$ cat config.mk
export PLATFORM = ihp-sg13g2
export DESIGN_NAME = fir_result_streamer_flat
export DESIGN_NICKNAME = d
export VERILOG_FILES = /design/src/rtl/fir_pkg.sv /design/src/rtl/fir_result_streamer_if.sv /design/src/rtl/fir_result_streamer_skid_fifo.sv /design/src/rtl/fir_result_streamer.sv /design/src/flat_wrapper.sv
export SDC_FILE = /design/constraint.sdc
export NUM_CORES = 1
export LEC_CHECK = 0
export ABC_AREA = 1
export BUFFER_PORTS_ARGS = -buffer_cell sg13g2_buf_2
export CAP_MARGIN = 5
export CORE_AREA = 18 18 181 184
export DETAILED_ROUTE_END_ITERATION = 12
export DIE_AREA = 0 0 199 202
export GPL_ROUTABILITY_DRIVEN = 1
export SLEW_MARGIN = 5
export SYNTH_ARGS = -nofsm -noshare
export SYNTH_HDL_FRONTEND = slang
export SYNTH_SLANG_ARGS = --single-unit
export TNS_END_PERCENT = 5
$ cat constraint.sdc
create_clock -name clk100 -period 1.6 [get_ports clk100]
set_input_delay 0.16 -clock clk100 [delete_from_list [all_inputs] [get_ports clk100]]
set_output_delay 0.16 -clock clk100 [all_outputs]
set_load 0.02 [all_outputs]
$ cat src/rtl/fir_pkg.sv
// Shared definitions for the FIR core, its sample/result memories and the
// result streamer. Holds the common widths and the streamer FSM encoding so
// that checkers and debug taps can decode the state exposed by the streamer.
package fir_pkg;

  localparam int SAMPLE_W   = 22;   // filtered sample / result memory word
  localparam int COEF_W     = 13;   // coefficient width used by the FIR core
  localparam int MEM_ADDR_W = 8;    // result memory address width
  localparam int MEM_DEPTH  = 256;  // result memory words

  // Result streamer control states.
  typedef enum logic [1:0] {
    ST_IDLE  = 2'd0,
    ST_READ  = 2'd1,
    ST_DRAIN = 2'd2,
    ST_FIN   = 2'd3
  } streamer_state_e;

endpackage

$ cat src/rtl/fir_result_streamer_if.sv
// Bus bundles used by the FIR result streamer.
//
// fir_mem_rd_if : read port of the result memory.
//   mem_rd_en   master->slave  read strobe
//   mem_addr    master->slave  read address
//   mem_rd_data slave->master  read data, valid a fixed latency after mem_rd_en
//
// fir_stream_if : ordered sample stream.
//   out_valid   master->slave  sample present
//   out_ready   slave->master  downstream accept
//   out_data    master->slave  sample value
//   out_last    master->slave  final sample of the frame
//
// Handshake: a beat transfers on a clock edge where out_valid and out_ready
// are both 1. Once out_valid is raised it stays high, and out_data/out_last
// stay stable, until that beat transfers; out_valid never waits on out_ready.

interface fir_mem_rd_if
  import fir_pkg::*;
#(
  parameter int DATA_W = SAMPLE_W,
  parameter int ADDR_W = MEM_ADDR_W
);
  logic              mem_rd_en;
  logic [ADDR_W-1:0] mem_addr;
  logic [DATA_W-1:0] mem_rd_data;

  modport master (output mem_rd_en, output mem_addr, input mem_rd_data);
  modport slave  (input mem_rd_en, input mem_addr, output mem_rd_data);
endinterface

interface fir_stream_if
  import fir_pkg::*;
#(
  parameter int DATA_W = SAMPLE_W
);
  logic              out_valid;
  logic              out_ready;
  logic [DATA_W-1:0] out_data;
  logic              out_last;

  modport master (output out_valid, output out_data, output out_last, input out_ready);
  modport slave  (input out_valid, input out_data, input out_last, output out_ready);
endinterface

$ cat src/rtl/fir_result_streamer_skid_fifo.sv
// fir_skid_fifo: small synchronous FIFO with an occupancy count.
// The head entry is presented combinationally. There is no overflow or
// underflow protection: the owner must only push when space is guaranteed
// and only pop when not empty. Push and pop in the same cycle are allowed.
//
// Ports:
//   clk_i        clock
//   rst_n_i      synchronous active-low reset (empties the FIFO)
//   push_i       write push_data_i at the tail
//   push_data_i  data to write
//   pop_i        drop the head entry
//   head_o       current head entry
//   empty_o      FIFO holds no entries
//   count_o      number of entries held
module fir_skid_fifo #(
  parameter int W = 22,
  parameter int D = 2
) (
  input  logic                   clk_i,
  input  logic                   rst_n_i,
  input  logic                   push_i,
  input  logic [W-1:0]           push_data_i,
  input  logic                   pop_i,
  output logic [W-1:0]           head_o,
  output logic                   empty_o,
  output logic [$clog2(D+1)-1:0] count_o
);

  localparam int PTR_W = (D > 1) ? $clog2(D) : 1;
  localparam int CNT_W = $clog2(D + 1);
  localparam logic [PTR_W-1:0] PTR_ONE  = PTR_W'(1);
  localparam logic [PTR_W-1:0] PTR_LAST = PTR_W'(D - 1);
  localparam logic [CNT_W-1:0] CNT_ONE  = CNT_W'(1);

  logic [W-1:0]     mem_q [D];
  logic [PTR_W-1:0] wr_ptr_q, wr_ptr_d;
  logic [PTR_W-1:0] rd_ptr_q, rd_ptr_d;
  logic [CNT_W-1:0] count_q, count_d;

  always_comb begin
    wr_ptr_d = wr_ptr_q;
    rd_ptr_d = rd_ptr_q;
    count_d  = count_q;
    if (push_i) wr_ptr_d = (wr_ptr_q == PTR_LAST) ? '0 : wr_ptr_q + PTR_ONE;
    if (pop_i)  rd_ptr_d = (rd_ptr_q == PTR_LAST) ? '0 : rd_ptr_q + PTR_ONE;
    case ({push_i, pop_i})
      2'b10:   count_d = count_q + CNT_ONE;
      2'b01:   count_d = count_q - CNT_ONE;
      default: count_d = count_q;
    endcase
  end

  always_ff @(posedge clk_i) begin
    if (!rst_n_i) begin
      wr_ptr_q <= '0;
      rd_ptr_q <= '0;
      count_q  <= '0;
    end else begin
      wr_ptr_q <= wr_ptr_d;
      rd_ptr_q <= rd_ptr_d;
      count_q  <= count_d;
    end
  end

  // Storage needs no reset; stale words are never visible while empty.
  always_ff @(posedge clk_i) begin
    if (push_i) mem_q[wr_ptr_q] <= push_data_i;
  end

  assign head_o  = mem_q[rd_ptr_q];
  assign empty_o = (count_q == '0);
  assign count_o = count_q;

endmodule

$ cat src/rtl/fir_result_streamer.sv
// fir_result_streamer: reads a frame of filtered samples back from the FIR
// result memory and delivers them in address order as a valid/ready stream.
// Reads are issued only when the skid FIFO is guaranteed to have room for the
// returning word, which hides the memory read latency and sustains one sample
// per cycle while downstream keeps out_ready high.
//
// Ports:
//   clk100       clock
//   reset        synchronous active-low reset; aborts any frame
//   start        one-cycle frame start, honoured only when idle
//   base_addr    first address of the frame (latched on start)
//   num_samples  frame length 0..2^ADDR_W (latched on start)
//   mem          result memory read port (master)
//   strm         output sample stream (master)
//   busy         frame in progress
//   done         one-cycle pulse when the frame has completed
//   dbg_state_o  current FSM state
module fir_result_streamer
  import fir_pkg::*;
#(
  parameter int DATA_W = SAMPLE_W,
  parameter int ADDR_W = MEM_ADDR_W,
  parameter int FIFO_D = 2,
  parameter int RD_LAT = 1
) (
  input  logic              clk100,
  input  logic              reset,
  input  logic              start,
  input  logic [ADDR_W-1:0] base_addr,
  input  logic [ADDR_W:0]   num_samples,
  fir_mem_rd_if.master      mem,
  fir_stream_if.master      strm,
  output logic              busy,
  output logic              done,
  output streamer_state_e   dbg_state_o
);

  localparam int CNT_W  = $clog2(FIFO_D + 1);
  localparam int CRED_W = $clog2(FIFO_D + RD_LAT + 1) + 1;
  localparam logic [ADDR_W:0]   N_ONE    = (ADDR_W + 1)'(1);
  localparam logic [CRED_W-1:0] CRED_ONE = CRED_W'(1);
  localparam logic [CRED_W-1:0] CRED_MAX = CRED_W'(FIFO_D);

  streamer_state_e   state_q, state_d;
  logic [ADDR_W-1:0] base_q, base_d;
  logic [ADDR_W:0]   num_q, num_d;
  logic [ADDR_W:0]   issued_q, issued_d;
  logic [ADDR_W:0]   delivered_q, delivered_d;
  logic [CRED_W-1:0] inflight_q, inflight_d;
  logic [RD_LAT-1:0] rd_pipe_q, rd_pipe_d;

  logic [CNT_W-1:0]  fifo_count;
  logic              fifo_empty;
  logic [DATA_W-1:0] fifo_head;
  logic              rd_en;
  logic              push;
  logic              pop;
  logic              last_beat;
  logic [CRED_W-1:0] credit_used;

  // Word returning from memory this cycle.
  assign push = rd_pipe_q[RD_LAT-1];

  assign strm.out_valid = !fifo_empty;
  assign pop            = strm.out_valid & strm.out_ready;
  assign last_beat      = strm.out_valid & (delivered_q == num_q - N_ONE);
  assign strm.out_last  = last_beat;
  assign strm.out_data  = strm.out_valid ? fifo_head : '0;

  // Slots already claimed: entries held plus reads still in flight. A pop
  // this cycle frees its slot at the same edge the new read is issued, which
  // keeps the stream bubble-free with a FIFO only RD_LAT+1 deep.
  assign credit_used = CRED_W'(fifo_count) + inflight_q - (pop ? CRED_ONE : '0);

  assign rd_en = (state_q == ST_READ) && (issued_q < num_q) && (credit_used < CRED_MAX);

  assign mem.mem_rd_en = rd_en;
  assign mem.mem_addr  = rd_en ? (base_q + issued_q[ADDR_W-1:0]) : '0;

  assign rd_pipe_d = (rd_pipe_q << 1) | RD_LAT'(rd_en);

  always_comb begin
    inflight_d = inflight_q;
    if (rd_en && !push)      inflight_d = inflight_q + CRED_ONE;
    else if (!rd_en && push) inflight_d = inflight_q - CRED_ONE;
  end

  always_comb begin
    state_d     = state_q;
    base_d      = base_q;
    num_d       = num_q;
    issued_d    = issued_q + (rd_en ? N_ONE : '0);
    delivered_d = delivered_q + (pop ? N_ONE : '0);
    busy        = 1'b0;
    done        = 1'b0;
    case (state_q)
      ST_IDLE: begin
        if (start) begin
          base_d      = base_addr;
          num_d       = num_samples;
          issued_d    = '0;
          delivered_d = '0;
          state_d     = (num_samples == '0) ? ST_FIN : ST_READ;
        end
      end
      ST_READ: begin
        busy = 1'b1;
        if (rd_en && (issued_q + N_ONE == num_q)) state_d = ST_DRAIN;
      end
      ST_DRAIN: begin
        busy = 1'b1;
        // Leave on the final handshake so done follows the last beat directly.
        if (pop && last_beat) state_d = ST_FIN;
      end
      ST_FIN: begin
        done    = 1'b1;
        state_d = ST_IDLE;
      end
      default: state_d = ST_IDLE;
    endcase
  end

  always_ff @(posedge clk100) begin
    if (!reset) begin
      state_q     <= ST_IDLE;
      base_q      <= '0;
      num_q       <= '0;
      issued_q    <= '0;
      delivered_q <= '0;
      inflight_q  <= '0;
      rd_pipe_q   <= '0;
    end else begin
      state_q     <= state_d;
      base_q      <= base_d;
      num_q       <= num_d;
      issued_q    <= issued_d;
      delivered_q <= delivered_d;
      inflight_q  <= inflight_d;
      rd_pipe_q   <= rd_pipe_d;
    end
  end

  assign dbg_state_o = state_q;

  fir_skid_fifo #(
    .W (DATA_W),
    .D (FIFO_D)
  ) u_fifo (
    .clk_i       (clk100),
    .rst_n_i     (reset),
    .push_i      (push),
    .push_data_i (mem.mem_rd_data),
    .pop_i       (pop),
    .head_o      (fifo_head),
    .empty_o     (fifo_empty),
    .count_o     (fifo_count)
  );

endmodule

$ cat src/flat_wrapper.sv
// flat-port wrapper written by rule: the top's interface ports become plain ports
module fir_result_streamer_flat import fir_pkg::*;
#(
  parameter int DATA_W = SAMPLE_W,
  parameter int ADDR_W = MEM_ADDR_W,
  parameter int FIFO_D = 2,
  parameter int RD_LAT = 1
)
  (clk100, reset, start, base_addr, num_samples, busy, done, dbg_state_o, mem_mem_rd_en, mem_mem_addr, mem_mem_rd_data, strm_out_valid, strm_out_data, strm_out_last, strm_out_ready);
  fir_mem_rd_if #(.DATA_W(DATA_W), .ADDR_W(ADDR_W)) mem_i ();
  fir_stream_if #(.DATA_W(DATA_W)) strm_i ();
  input  logic clk100;
  input  logic reset;
  input  logic start;
  input  logic [ADDR_W-1:0] base_addr;
  input  logic [ADDR_W:0] num_samples;
  output logic busy;
  output logic done;
  output streamer_state_e dbg_state_o;
  output wire logic [$bits(mem_i.mem_rd_en)-1:0] mem_mem_rd_en;
  output wire logic [$bits(mem_i.mem_addr)-1:0] mem_mem_addr;
  input wire logic [$bits(mem_i.mem_rd_data)-1:0] mem_mem_rd_data;
  output wire logic [$bits(strm_i.out_valid)-1:0] strm_out_valid;
  output wire logic [$bits(strm_i.out_data)-1:0] strm_out_data;
  output wire logic [$bits(strm_i.out_last)-1:0] strm_out_last;
  input wire logic [$bits(strm_i.out_ready)-1:0] strm_out_ready;
  assign mem_mem_rd_en = mem_i.mem_rd_en;
  assign mem_mem_addr = mem_i.mem_addr;
  assign mem_i.mem_rd_data = mem_mem_rd_data;
  assign strm_out_valid = strm_i.out_valid;
  assign strm_out_data = strm_i.out_data;
  assign strm_out_last = strm_i.out_last;
  assign strm_i.out_ready = strm_out_ready;
  fir_result_streamer #(.DATA_W(DATA_W), .ADDR_W(ADDR_W), .FIFO_D(FIFO_D), .RD_LAT(RD_LAT)) u_core (.clk100(clk100), .reset(reset), .start(start), .base_addr(base_addr), .num_samples(num_samples), .mem(mem_i), .strm(strm_i), .busy(busy), .done(done), .dbg_state_o(dbg_state_o));
endmodule
$ cat ihp-sg13g2_excerpts/config.mk
# From ihp-sg13g2/config.mk (excerpt)
# A value set with ?= is a default, which the design's own settings replace.
export DONT_USE_CELLS += \
sg13g2_lgcp_1 \
sg13g2_sighold \
sg13g2_slgcp_1 \
sg13g2_dfrbp_2
export IO_PLACER_V ?= Metal2
export IO_PLACER_H ?= Metal3
export CORE_MARGIN ?= 17.5
export PLACE_DENSITY ?= 0.65
export MIN_ROUTING_LAYER    ?= Metal2
export MAX_ROUTING_LAYER    ?= Metal5
$ cat ihp-sg13g2_excerpts/tech.lef
# From ihp-sg13g2/lef/sg13g2_tech.lef (excerpt)
LAYER Metal2
  TYPE ROUTING ;
  DIRECTION VERTICAL ;
  PITCH 0.48 ;
  WIDTH 0.20 ;
END Metal2
LAYER Metal3
  TYPE ROUTING ;
  DIRECTION HORIZONTAL ;
  PITCH 0.42 ;
  WIDTH 0.20 ;
END Metal3
LAYER Metal4
  TYPE ROUTING ;
  DIRECTION VERTICAL ;
  PITCH 0.48 ;
  WIDTH 0.20 ;
END Metal4
LAYER Metal5
  TYPE ROUTING ;
  DIRECTION HORIZONTAL ;
  PITCH 0.42 ;
  WIDTH 0.20 ;
END Metal5
# From ihp-sg13g2/lef/sg13g2_stdcell.lef (excerpt)
SITE CoreSite
  CLASS CORE ;
  SIZE 0.48 BY 3.78 ;
END CoreSite
$ cat ihp-sg13g2_excerpts/setRC.tcl
# From ihp-sg13g2/setRC.tcl (excerpt)
# kohm/um and pF/um, for estimates until the routed wires are extracted.
set_layer_rc -layer Metal2 -resistance 2.53519E-03 -capacitance 1.69121E-04
set_layer_rc -layer Metal3 -resistance 1.54329E-03 -capacitance 1.82832E-04
set_layer_rc -layer Metal4 -resistance 6.31424E-04 -capacitance 1.66454E-04
set_layer_rc -layer Metal5 -resistance 6.84051E-04 -capacitance 8.57431E-05
set_wire_rc -signal -resistance 2.07259E-03 -capacitance 1.73072E-04
set_wire_rc -clock -resistance 2.48603E-03 -capacitance 1.44812E-04
$ cat ihp-sg13g2_excerpts/cells.lib
/* An excerpt, not the whole library; the values are those that the flow read. Cells: for some kinds
   of gate, the type with the most total area after synthesis (run 1). It also covers part of the
   worst setup path after layout (run 1). Delay tables are given for some arcs of that path. Other
   cells, attributes and tables are omitted. */
/* ihp-sg13g2/lib/sg13g2_stdcell_typ_1p20V_25C.lib */
library (sg13g2_stdcell_typ_1p20V_25C) {
  delay_model : table_lookup;
  capacitive_load_unit (1,pf);
  leakage_power_unit : "1pW";
  time_unit : "1ns";
  voltage_unit : "1V";
  input_threshold_pct_fall : 50;
  input_threshold_pct_rise : 50;
  nom_temperature : 25;
  nom_voltage : 1.2;
  output_threshold_pct_fall : 50;
  output_threshold_pct_rise : 50;
  slew_lower_threshold_pct_fall : 20;
  slew_lower_threshold_pct_rise : 20;
  slew_upper_threshold_pct_fall : 80;
  slew_upper_threshold_pct_rise : 80;
  operating_conditions (sg13g2_stdcell_typ_1p20V_25C) {
    process : 1;
    temperature : 25;
    voltage : 1.2;
  }
  lu_table_template (TIMING_DELAY_7x7ds1) {
    variable_1 : input_net_transition;
    variable_2 : total_output_net_capacitance;
  }
  cell (sg13g2_buf_2) {
    area : 9.072;
    pin (X) {
      direction : "output";
      function : "A";
      timing () {
        related_pin : "A";
        timing_sense : positive_unate;
        timing_type : combinational;
        cell_fall (TIMING_DELAY_7x7ds1) {
          index_1 ("0.0186, 0.0966, 0.174, 0.3294, 0.6408, 1.263, 2.5074");
          index_2 ("0.001, 0.0468, 0.078, 0.1296, 0.216, 0.36, 0.6");
          values ( \
            "0.0610477, 0.122568, 0.157706, 0.215185, 0.311077, 0.470558, 0.736255", \
            "0.0973287, 0.160149, 0.195372, 0.252816, 0.348678, 0.508213, 0.773823", \
            "0.121182, 0.185907, 0.221283, 0.278717, 0.374545, 0.533945, 0.799671", \
            "0.154834, 0.224317, 0.259635, 0.317004, 0.4127, 0.572011, 0.837483", \
            "0.200369, 0.278554, 0.314848, 0.371552, 0.466412, 0.625818, 0.890958", \
            "0.25536, 0.348347, 0.386094, 0.442896, 0.537948, 0.696205, 0.961124", \
            "0.323575, 0.436744, 0.478766, 0.539276, 0.635419, 0.794093, 1.05872" \
          );
        }
      }
    }
    pin (A) {
      direction : "input";
      capacitance : 0.00261926;
    }
  }
  cell (sg13g2_dfrbpq_1) {
    area : 48.9888;
    cell_leakage_power : 510.516;
    pin (Q) {
      direction : "output";
      function : "IQ";
    }
    pin (CLK) {
      direction : "input";
      capacitance : 0.00276968;
    }
    pin (D) {
      direction : "input";
      capacitance : 0.00141962;
    }
    pin (RESET_B) {
      direction : "input";
      capacitance : 0.00508666;
    }
    ff (IQ,IQN) {
      clear : "RESET_B'";
      clocked_on : "CLK";
      next_state : "D";
    }
  }
  cell (sg13g2_dfrbpq_2) {
    area : 50.8032;
    pin (Q) {
      direction : "output";
      function : "IQ";
      timing () {
        related_pin : "CLK";
        timing_sense : non_unate;
        timing_type : rising_edge;
        cell_rise (TIMING_DELAY_7x7ds1) {
          index_1 ("0.0186, 0.0966, 0.174, 0.3294, 0.6408, 1.263, 2.5074");
          index_2 ("0.001, 0.0468, 0.078, 0.1296, 0.216, 0.36, 0.6");
          values ( \
            "0.167479, 0.239245, 0.282804, 0.354412, 0.474129, 0.673521, 1.006", \
            "0.205028, 0.276785, 0.320311, 0.392013, 0.511729, 0.711206, 1.04357", \
            "0.230715, 0.302456, 0.345941, 0.417511, 0.537241, 0.736556, 1.0695", \
            "0.269105, 0.340814, 0.384362, 0.455974, 0.575667, 0.774967, 1.10725", \
            "0.3243, 0.396061, 0.439583, 0.511148, 0.630938, 0.830225, 1.16242", \
            "0.400433, 0.47233, 0.515871, 0.587529, 0.707205, 0.906748, 1.23883", \
            "0.502744, 0.575123, 0.618683, 0.690349, 0.810033, 1.00941, 1.34157" \
          );
        }
      }
    }
    pin (CLK) {
      direction : "input";
      capacitance : 0.00277906;
    }
    pin (D) {
      direction : "input";
      capacitance : 0.00142328;
    }
    pin (RESET_B) {
      direction : "input";
      capacitance : 0.00513072;
    }
    ff (IQ,IQN) {
      clear : "RESET_B'";
      clocked_on : "CLK";
      next_state : "D";
    }
  }
  cell (sg13g2_nand2_1) {
    area : 7.2576;
    cell_leakage_power : 81.2456;
    pin (Y) {
      direction : "output";
      function : "!(A*B)";
    }
    pin (A) {
      direction : "input";
      capacitance : 0.00288593;
    }
    pin (B) {
      direction : "input";
      capacitance : 0.00297812;
    }
  }
  cell (sg13g2_o21ai_1) {
    area : 9.072;
    cell_leakage_power : 126.64;
    pin (Y) {
      direction : "output";
      function : "!((A1+A2)*B1)";
    }
    pin (A1) {
      direction : "input";
      capacitance : 0.00337155;
    }
    pin (A2) {
      direction : "input";
      capacitance : 0.0033406;
    }
    pin (B1) {
      direction : "input";
      capacitance : 0.00320963;
    }
  }
}
==> Word level (Yosys, flattened, before mapping) <==
Memory sizes are Yosys's and may differ from the RTL's. A register that Yosys moved wholly into a read port is not among the register bits.
Cells that the tools add are included.
{ "word_totals": {"romBits": 0, "latch_bits": 0, "word_cells": 80, "mem_bits_rw": 44, "mem_count": 1, "regBits": 45} }
{ "op_classes": {"eq_ne": 10, "shift": 0, "muxes": 25, "multipliers": 0, "bitwise_logic": 2, "n_reduce_logical": 17, "n_addsub": 13, "magnitude_cmp": 2, "div": 0} }
{ "memory_table": {"columns": ["memory", "depth", "word_bits", "rd", "rd_ports_with_merged_regs", "write_ports", "line", "text"], "rows": [
  ["u_core.u_fifo.mem_q", 2, 22, 1, 1, 1, "fir_result_streamer_skid_fifo.sv:35", "logic [W-1:0] mem_q [D];"]
]} }
{ "op_table": {"columns": ["cell", "count"], "rows": [
  ["9-bit two-way mux", 4],
  ["22-bit two-way mux", 1],
  ["9-bit adder", 2],
  ["9-bit == test", 2],
  ["1-bit two-way mux", 11],
  ["9-bit by 1-bit adder with 9-bit output (second input constant)", 1],
  ["9-bit logical NOT", 1],
  ["9-bit < comparator", 1],
  ["9-bit by 1-bit subtractor with 9-bit output (second input constant)", 1],
  ["8-bit adder", 1],
  ["2-bit two-way mux", 4],
  ["8-bit two-way mux", 1],
  ["2-bit case mux with 4 select lines", 1],
  ["2-bit == test (second input constant)", 3],
  ["1-bit logical AND", 6],
  ["3-bit two-way mux", 2],
  ["2-bit by 1-bit == test with 1-bit output (second input constant)", 2],
  ["2-bit logical NOT", 2],
  ["2-bit inequality test (second input constant)", 2],
  ["2-bit case mux with 2 select lines", 1],
  ["2-bit nonzero test", 2],
  ["2-bit by 3-bit adder with 3-bit output", 1],
  ["3-bit by 1-bit adder with 3-bit output (second input constant)", 1],
  ["1-bit logical NOT", 3],
  ["other kinds (11)", 13]
]} }

==> Logic depth before layout (Yosys ltp) <==
Gate-level depths: netlist (run 1).
{ "depth": {"depth_word": 11, "mapped_depth": 19, "ltp_nobuf": 19} }

==> By module <==
From an unflattened synthesis (run 1), not the netlist that was laid out.
{ "unflattened": {"cells_unflattened": 620, "hier_area_um2": 9329.6} }
{ "by_module_without_submodules": {"columns": ["mod", "area_each_um2", "instances", "cells_per_inst"], "rows": [
  ["fir_result_streamer", 5176.4, 1, 403],
  ["fir_skid_fifo", 4153.2, 1, 217]
]} }

==> Worst setup path before layout (run 1) <==
OpenSTA, ideal clock, no wires.
{ "synth_timing": {"path_type": "reg-to-reg", "startpoint": "reg u_core.u_fifo.count_q[1] (netlist: u_core.u_fifo.count_o[1])", "endpoint": "reg u_core.issued_q[5]", "n_path_buf": 1, "path_stages_with_launch": 17, "slack_ps": 97, "required_ps": 1475, "period_less_slack_ps": 1503, "arrival_time_ps": 1378, "path_cell_list": "dfrbpq_1 -> nor2_2 -> nor2_2 -> nand2_2 -> nand2_2 -> nand2_2 -> xnor2_1 -> nor2b_2 -> nand2_2 -> nor2_2 -> nand2_2 -> buf_8 -> nor2_2 -> nand3_1 -> nor2_2 -> nor2_2 -> nor3_2"} }
{ "synth_via": {"elab_chain_len": 11, "elab_cells_between_ends": 12, "cone_classes": "add/sub: 3; order compare: 1; mux: 4; bitwise: 1; reduce/logical: 3"} }
{ "synth_lines": {"columns": ["item", "line", "text"], "rows": [
  ["from (decl)", "fir_result_streamer_skid_fifo.sv:38", "logic [CNT_W-1:0] count_q, count_d;"],
  ["from (signal assigned)", "fir_result_streamer_skid_fifo.sv:61", "count_q <= count_d;"],
  ["2-bit logical NOT", "fir_result_streamer_skid_fifo.sv:71", "assign empty_o = (count_q == '0);"],
  ["1-bit logical NOT", "fir_result_streamer.sv:64", "assign strm.out_valid = !fifo_empty;"],
  ["1-bit bitwise AND", "fir_result_streamer.sv:65", "assign pop = strm.out_valid & strm.out_ready;"],
  ["1-bit two-way mux", "fir_result_streamer.sv:73", "assign credit_used = CRED_W'(fifo_count) + inflight_q - (pop ? CRED_ONE : '0);"],
  ["3-bit subtractor *", "fir_result_streamer.sv:73", null],
  ["3-bit by 2-bit < comparator with 1-bit output *", "fir_result_streamer.sv:75", "assign rd_en = (state_q == ST_READ) && (issued_q < num_q) && (credit_used < CRED_MAX);"],
  ["1-bit logical AND *", "fir_result_streamer.sv:75", null],
  ["1-bit two-way mux *", "fir_result_streamer.sv:92", "issued_d = issued_q + (rd_en ? N_ONE : '0);"],
  ["9-bit adder *", "fir_result_streamer.sv:92", null],
  ["9-bit two-way mux", "fir_result_streamer.sv:98", "if (start) begin"],
  ["9-bit two-way mux *", "fir_result_streamer.sv:96", "case (state_q)"],
  ["to (signal assigned)", "fir_result_streamer.sv:136", "issued_q <= issued_d;"],
  ["to (decl)", "fir_result_streamer.sv:47", "logic [ADDR_W:0] issued_q, issued_d;"]
]} }
Every way passes the cells marked *; elsewhere a longest branch is shown, timed or not.
A chain may end at the register's enable or synchronous reset.

==> Final worst setup path (run 1) <==
{ "layout_timing": {"startpoint": "reg u_core.base_q[1]", "endpoint": "out mem_mem_addr[1]"} }
{ "layout_via": {"elab_chain_len": 2} }
{ "layout_lines": {"columns": ["item", "line", "text"], "rows": [
  ["from (decl)", "fir_result_streamer.sv:45", "logic [ADDR_W-1:0] base_q, base_d;"],
  ["from (signal assigned)", "fir_result_streamer.sv:134", "base_q <= base_d;"],
  ["8-bit adder", "fir_result_streamer.sv:78", "assign mem.mem_addr = rd_en ? (base_q + issued_q[ADDR_W-1:0]) : '0;"],
  ["8-bit two-way mux", "fir_result_streamer.sv:78", null],
  ["to (decl)", "flat_wrapper.sv:21", "output wire logic [$bits(mem_i.mem_addr)-1:0] mem_mem_addr;"]
]} }
No other way between the ends.

==> Cells and area after synthesis (run 1), for the excerpt's cell types <==
{ "synth_cells_by_type": {"columns": ["cell_type", "count", "total_area_um2"], "rows": [
  ["dfrbpq_1", 90, 4409.0],
  ["o21ai_1", 96, 870.9],
  ["nand2_1", 100, 725.8],
  ["buf_2", 1, 9.1],
  ["types not in the excerpt (27)", 362, 3109.8],
  ["total", 649, 9124.5]
]} }

==> Cell delays on the worst setup path of the routed design (run 1) <==
Extracted parasitics: loads include the wires, and delays are computed at the effective capacitance, not at the whole load.
{ "layout_path_start": {"path_type": "reg-to-output", "launch_clock_arrival_ns": 0.2949} }
{ "layout_path_arcs": {"columns": ["cell_type", "pins", "edges", "input_wire_delay_ns", "input_slew_ns", "fanout", "output_load_pF", "cell_delay_ns"], "rows": [
  ["dfrbpq_2", "CLK -> Q", "rise -> rise", 0.0000, 0.0291, 2, 0.0132, 0.1916],
  ["xnor2_1", "A -> Y", "rise -> rise", 0.0002, 0.0404, 2, 0.0134, 0.1357],
  ["nor2_2", "B -> Y", "rise -> fall", 0.0002, 0.1367, 2, 0.0139, 0.0764],
  ["buf_1", "A -> X", "fall -> fall", 0.0002, 0.0514, 1, 0.0040, 0.0739],
  ["buf_1", "A -> X", "fall -> fall", 0.0000, 0.0234, 1, 0.0066, 0.0685],
  ["buf_1", "A -> X", "fall -> fall", 0.0001, 0.0297, 1, 0.0035, 0.0636],
  ["buf_1", "A -> X", "fall -> fall", 0.0000, 0.0214, 1, 0.0056, 0.0652],
  ["buf_1", "A -> X", "fall -> fall", 0.0000, 0.0269, 1, 0.0103, 0.0791],
  ["buf_1", "A -> X", "fall -> fall", 0.0002, 0.0406, 1, 0.0090, 0.0817],
  ["buf_1", "A -> X", "fall -> fall", 0.0001, 0.0370, 1, 0.0070, 0.0752],
  ["buf_2", "A -> X", "fall -> fall", 0.0001, 0.0312, 1, 0.0078, 0.0760],
  ["buf_2", "A -> X", "fall -> fall", 0.0002, 0.0252, 1, 0.0071, 0.0723],
  ["buf_1", "A -> X", "fall -> fall", 0.0001, 0.0241, 1, 0.0037, 0.0618],
  ["buf_2", "A -> X", "fall -> fall", 0.0000, 0.0218, 1, 0.0079, 0.0717],
  ["nor3_2", "C -> Y", "fall -> rise", 0.0001, 0.0251, 1, 0.0046, 0.0646],
  ["buf_2", "A -> X", "rise -> rise", 0.0001, 0.0683, 1, 0.0241, 0.1154]
]} }
{ "layout_path_end": {"arrival_time_ns": 1.6695, "required_ns": 1.4400, "slack_ns": -0.2295} }

==> flow_metrics.env, run 1 <==
export IMPL_h_tree_depth=4
export IMPL_grt_pass1_vias=4782
export IMPL_violations="max-fanout violations, negative setup slack"
export IMPL_ant_nets=0
export IMPL_dieArea_um2=40200
export IMPL_syn_area_um2=9125
export IMPL_critPathCaptureType="primary output"
export IMPL_crit_path_start_kind="register"
export IMPL_numPortBuffers=79
export IMPL_routed_wl_um=17670
export IMPL_crit_type="reg2out"
export IMPL_start_util=0.3450
export IMPL_syn2layout_area_growth_pct=30.66
export IMPL_max_vdd_ir_drop_v=0.01564
export IMPL_antenna_diode_count=0
export IMPL_gr_usage_metal3=0.1006
export IMPL_via_count=4577
export IMPL_cp_startpoint="u_core.base_q[1]$_SDFFE_PN0P_"
export IMPL_wl_metal3_um=7917
export IMPL_dp_hpwl_um=13470
export IMPL_finalSetupViolCount=11
export IMPL_r2r_start="u_core.issued_q[1]$_SDFF_PN0_"
export IMPL_rsz0062_at_grt="true"
export IMPL_slew_viol_final=0
export IMPL_grt_busiest_layer="Metal2"
export IMPL_grt_pass1_wl_um=28810
export IMPL_cellPowerDensity_nw_per_um2=717.5
export IMPL_use_metal4=0.0008602
export IMPL_r2r_slack_ps=-30
export IMPL_gp_congestion=0.5036
export IMPL_fin_total_pwr_w=0.008555
export IMPL_grt_util_metal2=0.1447
export IMPL_first_pass_iters=4
export IMPL_via_per_inst=4.991
export IMPL_hp_class="in2reg"
export IMPL_fin_ws_ps=-229.5
export IMPL_ios=80
export IMPL_drc=0
export IMPL_nFillCells=1638
export IMPL_fin_cells=917
export IMPL_period_needed_ps=1830
export IMPL_hold_buffers=0
export IMPL_wl_metal4_um=432
export IMPL_crit_required_ps=1440
export IMPL_fmax_mhz=546.6
export IMPL_hold_violations=0
export IMPL_cp_max_fo=2
export IMPL_ys_seq_area_frac=0.4832
export IMPL_gr_usage_all_layers=0.06055
export IMPL_clock_latency_ps=300
export IMPL_cts_tree="done"
export IMPL_synth_cell_types=31
export IMPL_cts_sink_count=90
export IMPL_die_width_um=199
export IMPL_outcome="complete, but fails checks"
export IMPL_cts_buffer_depth=2
export IMPL_maxSlewHeadroom=0.9058
export IMPL_hold_path_startpoint="mem_mem_rd_data[20]"
export IMPL_antenna_found_initial=0
export IMPL_placed_cells=855
export IMPL_cp_data_arrival_time_ps=1670
export IMPL_die_h_um=202
export IMPL_taps=0
export IMPL_leakagePower_nw=966.1
export IMPL_avgRoutedWirePerCell_um=19.27
export IMPL_core_um2=26450
export IMPL_root_buffer="buf_8"
export IMPL_avgSynthCellArea_um2=14.06
export IMPL_grt_max_degree=17
export IMPL_ys_warnings_count=1
export IMPL_final_util=0.4508
export IMPL_synth_cells=649
export IMPL_drive_gt1_frac=0.1745
export IMPL_drtIter0Drc=209
export IMPL_tightest_slew_ps=236.1
export IMPL_grt_overflow_total=0
export IMPL_fin_nets=956
export IMPL_clk_pin_slew_ps=30
export IMPL_drv_fanout=1
export IMPL_timing_max_cap_violations=0
export IMPL_pre_cts_slack_ps=6.812
export IMPL_rows=43
export IMPL_cts_inserted_buffers=17
export IMPL_min_period_over_period=1.143
export IMPL_fin_skew_ps=4.312
export IMPL_yosys_register_bits=90
export IMPL_routedLengthmetal2_um=9323
critical path, stage by stage, from the launching register on:
cell and delay (ps):
dfrbpq_2 190, xnor2_1 140, nor2_2 80, buf_1 70
buf_1 70, buf_1 60, buf_1 70, buf_1 80
buf_1 80, buf_1 80, buf_2 80, buf_2 70
buf_1 60, buf_2 70, nor3_2 60, buf_2 120
stage by stage:
stage               instance area [um2]  hold WS [ps]  setup TNS (ps)
global route                      11920         46.74           -3993
CTS                               11860         35.69           -1466
finish                            11920         58.08           -1405
detailed placement                10740         279.1               0
global placement                  10740         278.1               0
floorplan                          9771         263.0               0
state kept, by name, summed over array words and instances (netlist names), named ones only:
name	cells
u_core.u_fifo.mem_q	44
u_core.delivered_q	9
u_core.issued_q	9
u_core.num_q	9
u_core.base_q	8
u_core.inflight_q	3
u_core.dbg_state_o	2
u_core.u_fifo.count_o	2
u_core.push	1
u_core.u_fifo.rd_ptr_q	1
u_core.u_fifo.wr_ptr_q	1
cell usage after synthesis, drive strengths merged:
cell | count | share of area
and3 | 1 | 0.0014
a21oi | 60 | 0.060
nand3 | 8 | 0.0080
nor2 | 62 | 0.054
dfrbpq | 90 | 0.48
and2 | 2 | 0.0020
buf | 30 | 0.028
nand4 | 4 | 0.0048
inv | 101 | 0.061
a22oi | 2 | 0.0024
nand2 | 108 | 0.089
o21ai | 96 | 0.095
xor2 | 8 | 0.013
nor4 | 2 | 0.0024
tiehi | 1 | 0.00080
nor3 | 25 | 0.026
or4 | 1 | 0.0016
nor2b | 11 | 0.011
a221oi | 1 | 0.0016
nand2b | 6 | 0.0060
a21o | 1 | 0.0014
xnor2 | 29 | 0.046
final timing paths:
path | endpoint | cells after the start
worst min register to register | register | 1
worst min-delay path | u_core.u_fifo.mem_q[1][20]$_DFFE_PP_ | 3
worst max register to register | u_core.dbg_state_o[1]$_SDFFE_PN0P_ | 14
worst max-delay path | mem_mem_addr[1] | 15
timing repair:
item | 4_1_cts | 5_1_grt
setup buffers | 41 | 1
hold endpoints to repair | 0 | 0
resized for setup | 13 | 21
setup endpoints to repair | 18 | 28
pin swaps | 7 | 8
metal layers:
metal	vias up	part of all wire
Metal5	-	0
Metal1	2584	-
Metal3	72	0.45
Metal4	0	0.024
Metal2	1921	0.53
cell type report:
cell class | count | area, um2 | area share
flip-flops and latches | 90 | 4420 | 0.3707
multi-input cells | 427 | 3977 | 0.3336
repair buffers | 186 | 1531 | 0.1284
clock buffers | 17 | 749.3 | 0.06285
tie cells | 90 | 653.2 | 0.05479
inverters | 101 | 558.8 | 0.04687
clock inverters | 6 | 32.66 | 0.002739
where the power goes:
group          internal (W)  switching, W  total [W]
Clock               0.00151      0.000721    0.00223
Combinational      0.000841       0.00127    0.00211
Sequential          0.00396      0.000261    0.00422
Total               0.00631       0.00225    0.00855
cell families (layout without fill, tap and decap cells):
logic type | after synthesis | count (layout) | synth area share
other cells | 1 | 90 | 0.0007954
buf+inv | 131 | 310 | 0.08908
flops | 90 | 90 | 0.4832
simple gates | 230 | 230 | 0.2070
compound gates | 160 | 160 | 0.1611
xor+xnor | 37 | 37 | 0.05886
cell usage in the layout (no fill, tap or decap), types with 3 or more instances in the layout:
| cell | count |
|---|---|
| buf_2 | 92 |
| nor2b_1 | 10 |
| nand2b_1 | 5 |
| nor2_1 | 45 |
| o21ai_1 | 96 |
| nor3_2 | 7 |
| tiehi | 90 |
| xnor2_1 | 29 |
| inv_1 | 104 |
| a21oi_2 | 3 |
| nand2_1 | 97 |
| buf_16 | 16 |
| xor2_1 | 8 |
| nand3_1 | 8 |
| nor3_1 | 18 |
| a21oi_1 | 57 |
| dfrbpq_1 | 84 |
| nand4_1 | 4 |
| nor2_2 | 17 |
| buf_1 | 92 |
| dfrbpq_2 | 6 |
| nand2_2 | 11 |
Note: power is estimated with default switching activity, not from simulation.
==> run 2, diff against run 1 <==
--- a/config.mk
+++ b/config.mk
@@ -12,6 +12,7 @@
 export DETAILED_ROUTE_END_ITERATION = 12
 export DIE_AREA = 0 0 199 202
 export GPL_ROUTABILITY_DRIVEN = 1
+export SETUP_SLACK_MARGIN = 0.05
 export SLEW_MARGIN = 5
 export SYNTH_ARGS = -nofsm -noshare
 export SYNTH_HDL_FRONTEND = slang
==> constraint.sdc (replaced) <==
create_clock -name clk100 -period 1.6 [get_ports clk100]
set_input_delay 0 -clock clk100 [delete_from_list [all_inputs] [get_ports clk100]]
set_output_delay 0 -clock clk100 [all_outputs]
set_load 0.02 [all_outputs]
==> flow_metrics.env, run 2 (same netlist as run 1, synthesis figures left out) <==
export IMPL_die_h_um=202
export IMPL_leakagePower_nw=945.6
export IMPL_start_util=0.3450
export IMPL_power_frac_seq=0.490
export IMPL_outcome="complete, but fails checks"
export IMPL_min_period_over_period=1.056
export IMPL_cts_sink_count=90
export IMPL_cts_inserted_buffers=17
export IMPL_maxSlewHeadroom=0.9088
export IMPL_cts_tree="done"
export IMPL_cellPowerDensity_nw_per_um2=685.4
export IMPL_antenna_diode_count=0
export IMPL_ant_nets=0
export IMPL_crit_type="reg2out"
export IMPL_die_width_um=199
export IMPL_cp_top_family="buffers and inverters"
export IMPL_routedLengthmetal2_um=9356
export IMPL_fin_skew_ps=3.621
export IMPL_gr_usage_all_layers=0.06134
export IMPL_drive_gt1_frac=0.1681
export IMPL_drc=0
export IMPL_h_tree_depth=4
export IMPL_dieArea_um2=40200
export IMPL_path_buf_inv=13
export IMPL_syn2layout_area_growth_pct=37.70
export IMPL_grt_pass1_vias=4845
export IMPL_internal_power_w=0.006379
export IMPL_drtIter0Drc=193
export IMPL_worst_path_max_delay_cell="dfrbpq_2"
export IMPL_largest_register_ffs=44
export IMPL_finalSetupViolCount=5
export IMPL_crit_top_cell="buf_1"
export IMPL_fin_ws_ps=-89.73
export IMPL_crit_path_start_kind="register"
export IMPL_clkPwrFrac=0.257
export IMPL_ios=80
export IMPL_tightest_slew_ps=228.7
export IMPL_rows=43
export IMPL_drv_fanout=1
export IMPL_hp_class="in2reg"
export IMPL_max_vdd_ir_drop_v=0.01741
export IMPL_numPortBuffers=79
export IMPL_violations="max-fanout violations, negative setup slack"
export IMPL_grt_pass1_wl_um=29090
export IMPL_taps=0
export IMPL_final_common_cell="inv_1"
export IMPL_rsz0062_at_grt="true"
export IMPL_worst_hold_slack_ps=271.4
export IMPL_p_switching_w=0.002232
export IMPL_hold_violations=0
export IMPL_routed_top_layer="Metal4"
export IMPL_cts_buffer_depth=2
export IMPL_critPathMaxStageDelay_ps=190
export IMPL_avgRoutedWirePerCell_um=18.95
export IMPL_fin_total_pwr_w=0.008612
export IMPL_period_needed_ps=1690
export IMPL_switching_share=0.2592
export IMPL_via_count=4722
export IMPL_crit_required_ps=1600
export IMPL_fmax_mhz=591.8
export IMPL_top_register="u_core.u_fifo.mem_q"
export IMPL_timing_max_cap_violations=0
export IMPL_cp_data_arrival_time_ps=1690
export IMPL_antenna_found_initial=0
export IMPL_core_um2=26450
export IMPL_slew_viol_final=0
export IMPL_comb_power_share=0.253
export IMPL_dp_hpwl_um=13150
export IMPL_grt_overflow_total=0
export IMPL_grt_max_degree=17
export IMPL_clk_pin_slew_ps=30
export IMPL_gp_congestion=0.5073
export IMPL_clock_latency_ps=300
export IMPL_wl_metal4_um=555
export IMPL_root_buffer="buf_8"
export IMPL_first_pass_iters=4
export IMPL_layout_common_cells="inv_1 (100), o21ai_1 (96), nand2_1 (93)"
export IMPL_final_util=0.4751
export IMPL_wl_metal3_um=8014
export IMPL_cp_max_fo=2
export IMPL_critPathCaptureType="primary output"
export IMPL_routed_wl_um=17930
export IMPL_worstPathCellList="xnor2_1 > nor2_2 > buf_1 > buf_1 > buf_1 > buf_1 > buf_1 > buf_1 > buf_1 > buf_1 > buf_1 > buf_1 > buf_1 > buf_1 > nor3_2 > buf_2"
export IMPL_via_per_inst=4.992
export IMPL_fin_nets=985
==> run 2: cell types whose count changed in the layout (fill, tap and decap cells not counted), moves of 2 or more <==
cell,previous run,this run
buf_1,92,86
buf_2,92,81
buf_8,1,3
dlygate4sd3_1,0,44
inv_1,104,100
inv_2,2,7
nand2_1,97,93
nand2_2,11,15
nor2_1,45,47
nor2_2,17,15
==> run 2: area by class of cell <==
class,count,area [um2]
Fill cell,1576,13880
Sequential cell,90,4420
Multi-Input combinational cell,427,3993
Timing Repair Buffer,215,2154
Clock buffer,17,749.3
Tie cell,90,653.2
Inverter,101,562.5
Clock inverter,6,32.66
==> run 2: tightest hold or removal path, cell delays in order <==
cell and delay [ps]:
dlygate4sd3_1 360, buf_2 70, inv_1 40, o21ai_1 60
==> run 2: final timing paths <==
check / end / start / cells after the start / slack, ps
setup / recovery: mem_mem_addr[1] / u_core.base_q[1]$_SDFFE_PN0P_ / 16 / -90
hold / removal: u_core.u_fifo.mem_q[0][17]$_DFFE_PP_ / mem_mem_rd_data[17] / 4 / 270
setup reg to reg: u_core.inflight_q[2]$_SDFFE_PN0P_ / u_core.u_fifo.count_o[1]$_SDFFE_PN0P_ / 18 / 20
hold reg to reg: u_core.u_fifo.mem_q[0][18]$_DFFE_PP_ / u_core.u_fifo.mem_q[0][18]$_DFFE_PP_ / 2 / 290
==> run 2: power by group through the flow <==
stage	sequential (W)	combinational, W	clock (W)
final	0.00422	0.00218	0.00221
after CTS	0.00422	0.00216	0.00226
after global routing	0.00428	0.00248	0.00235
after global placement	0.00423	0.00199	0
after floorplan	0.00419	0.00144	0
after detailed placement	0.00424	0.00202	0
==> run 2: metal layers <==
metal	GRT usage	up-vias
Metal1	-	2636
Metal2	0.1496	1988
Metal3	0.09996	98
Metal4	0.0004301	0
Metal5	0	-
==> run 2: stage by stage <==
stage	cells	setup slack, ps	setup TNS [ps]	area, um2
2_1_floorplan	738	96.91	0	9771
3_3_place_gp	845	77.47	0	10650
3_5_place_dp	845	13.16	0	10650
4_1_cts	944	-43.55	-72.59	12480
5_1_grt	946	-299.1	-2165	12560
6_report	946	-89.73	-377.3	12560
==> run 2: what timing repair did <==
action,in CTS,in global routing
pin swaps,9,10
setup endpoints to repair,16,23
setup buffers,33,2
endpoints found under the hold margin,68,0
gates cloned,0,0
hold buffers,44,0
resized for setup,22,19
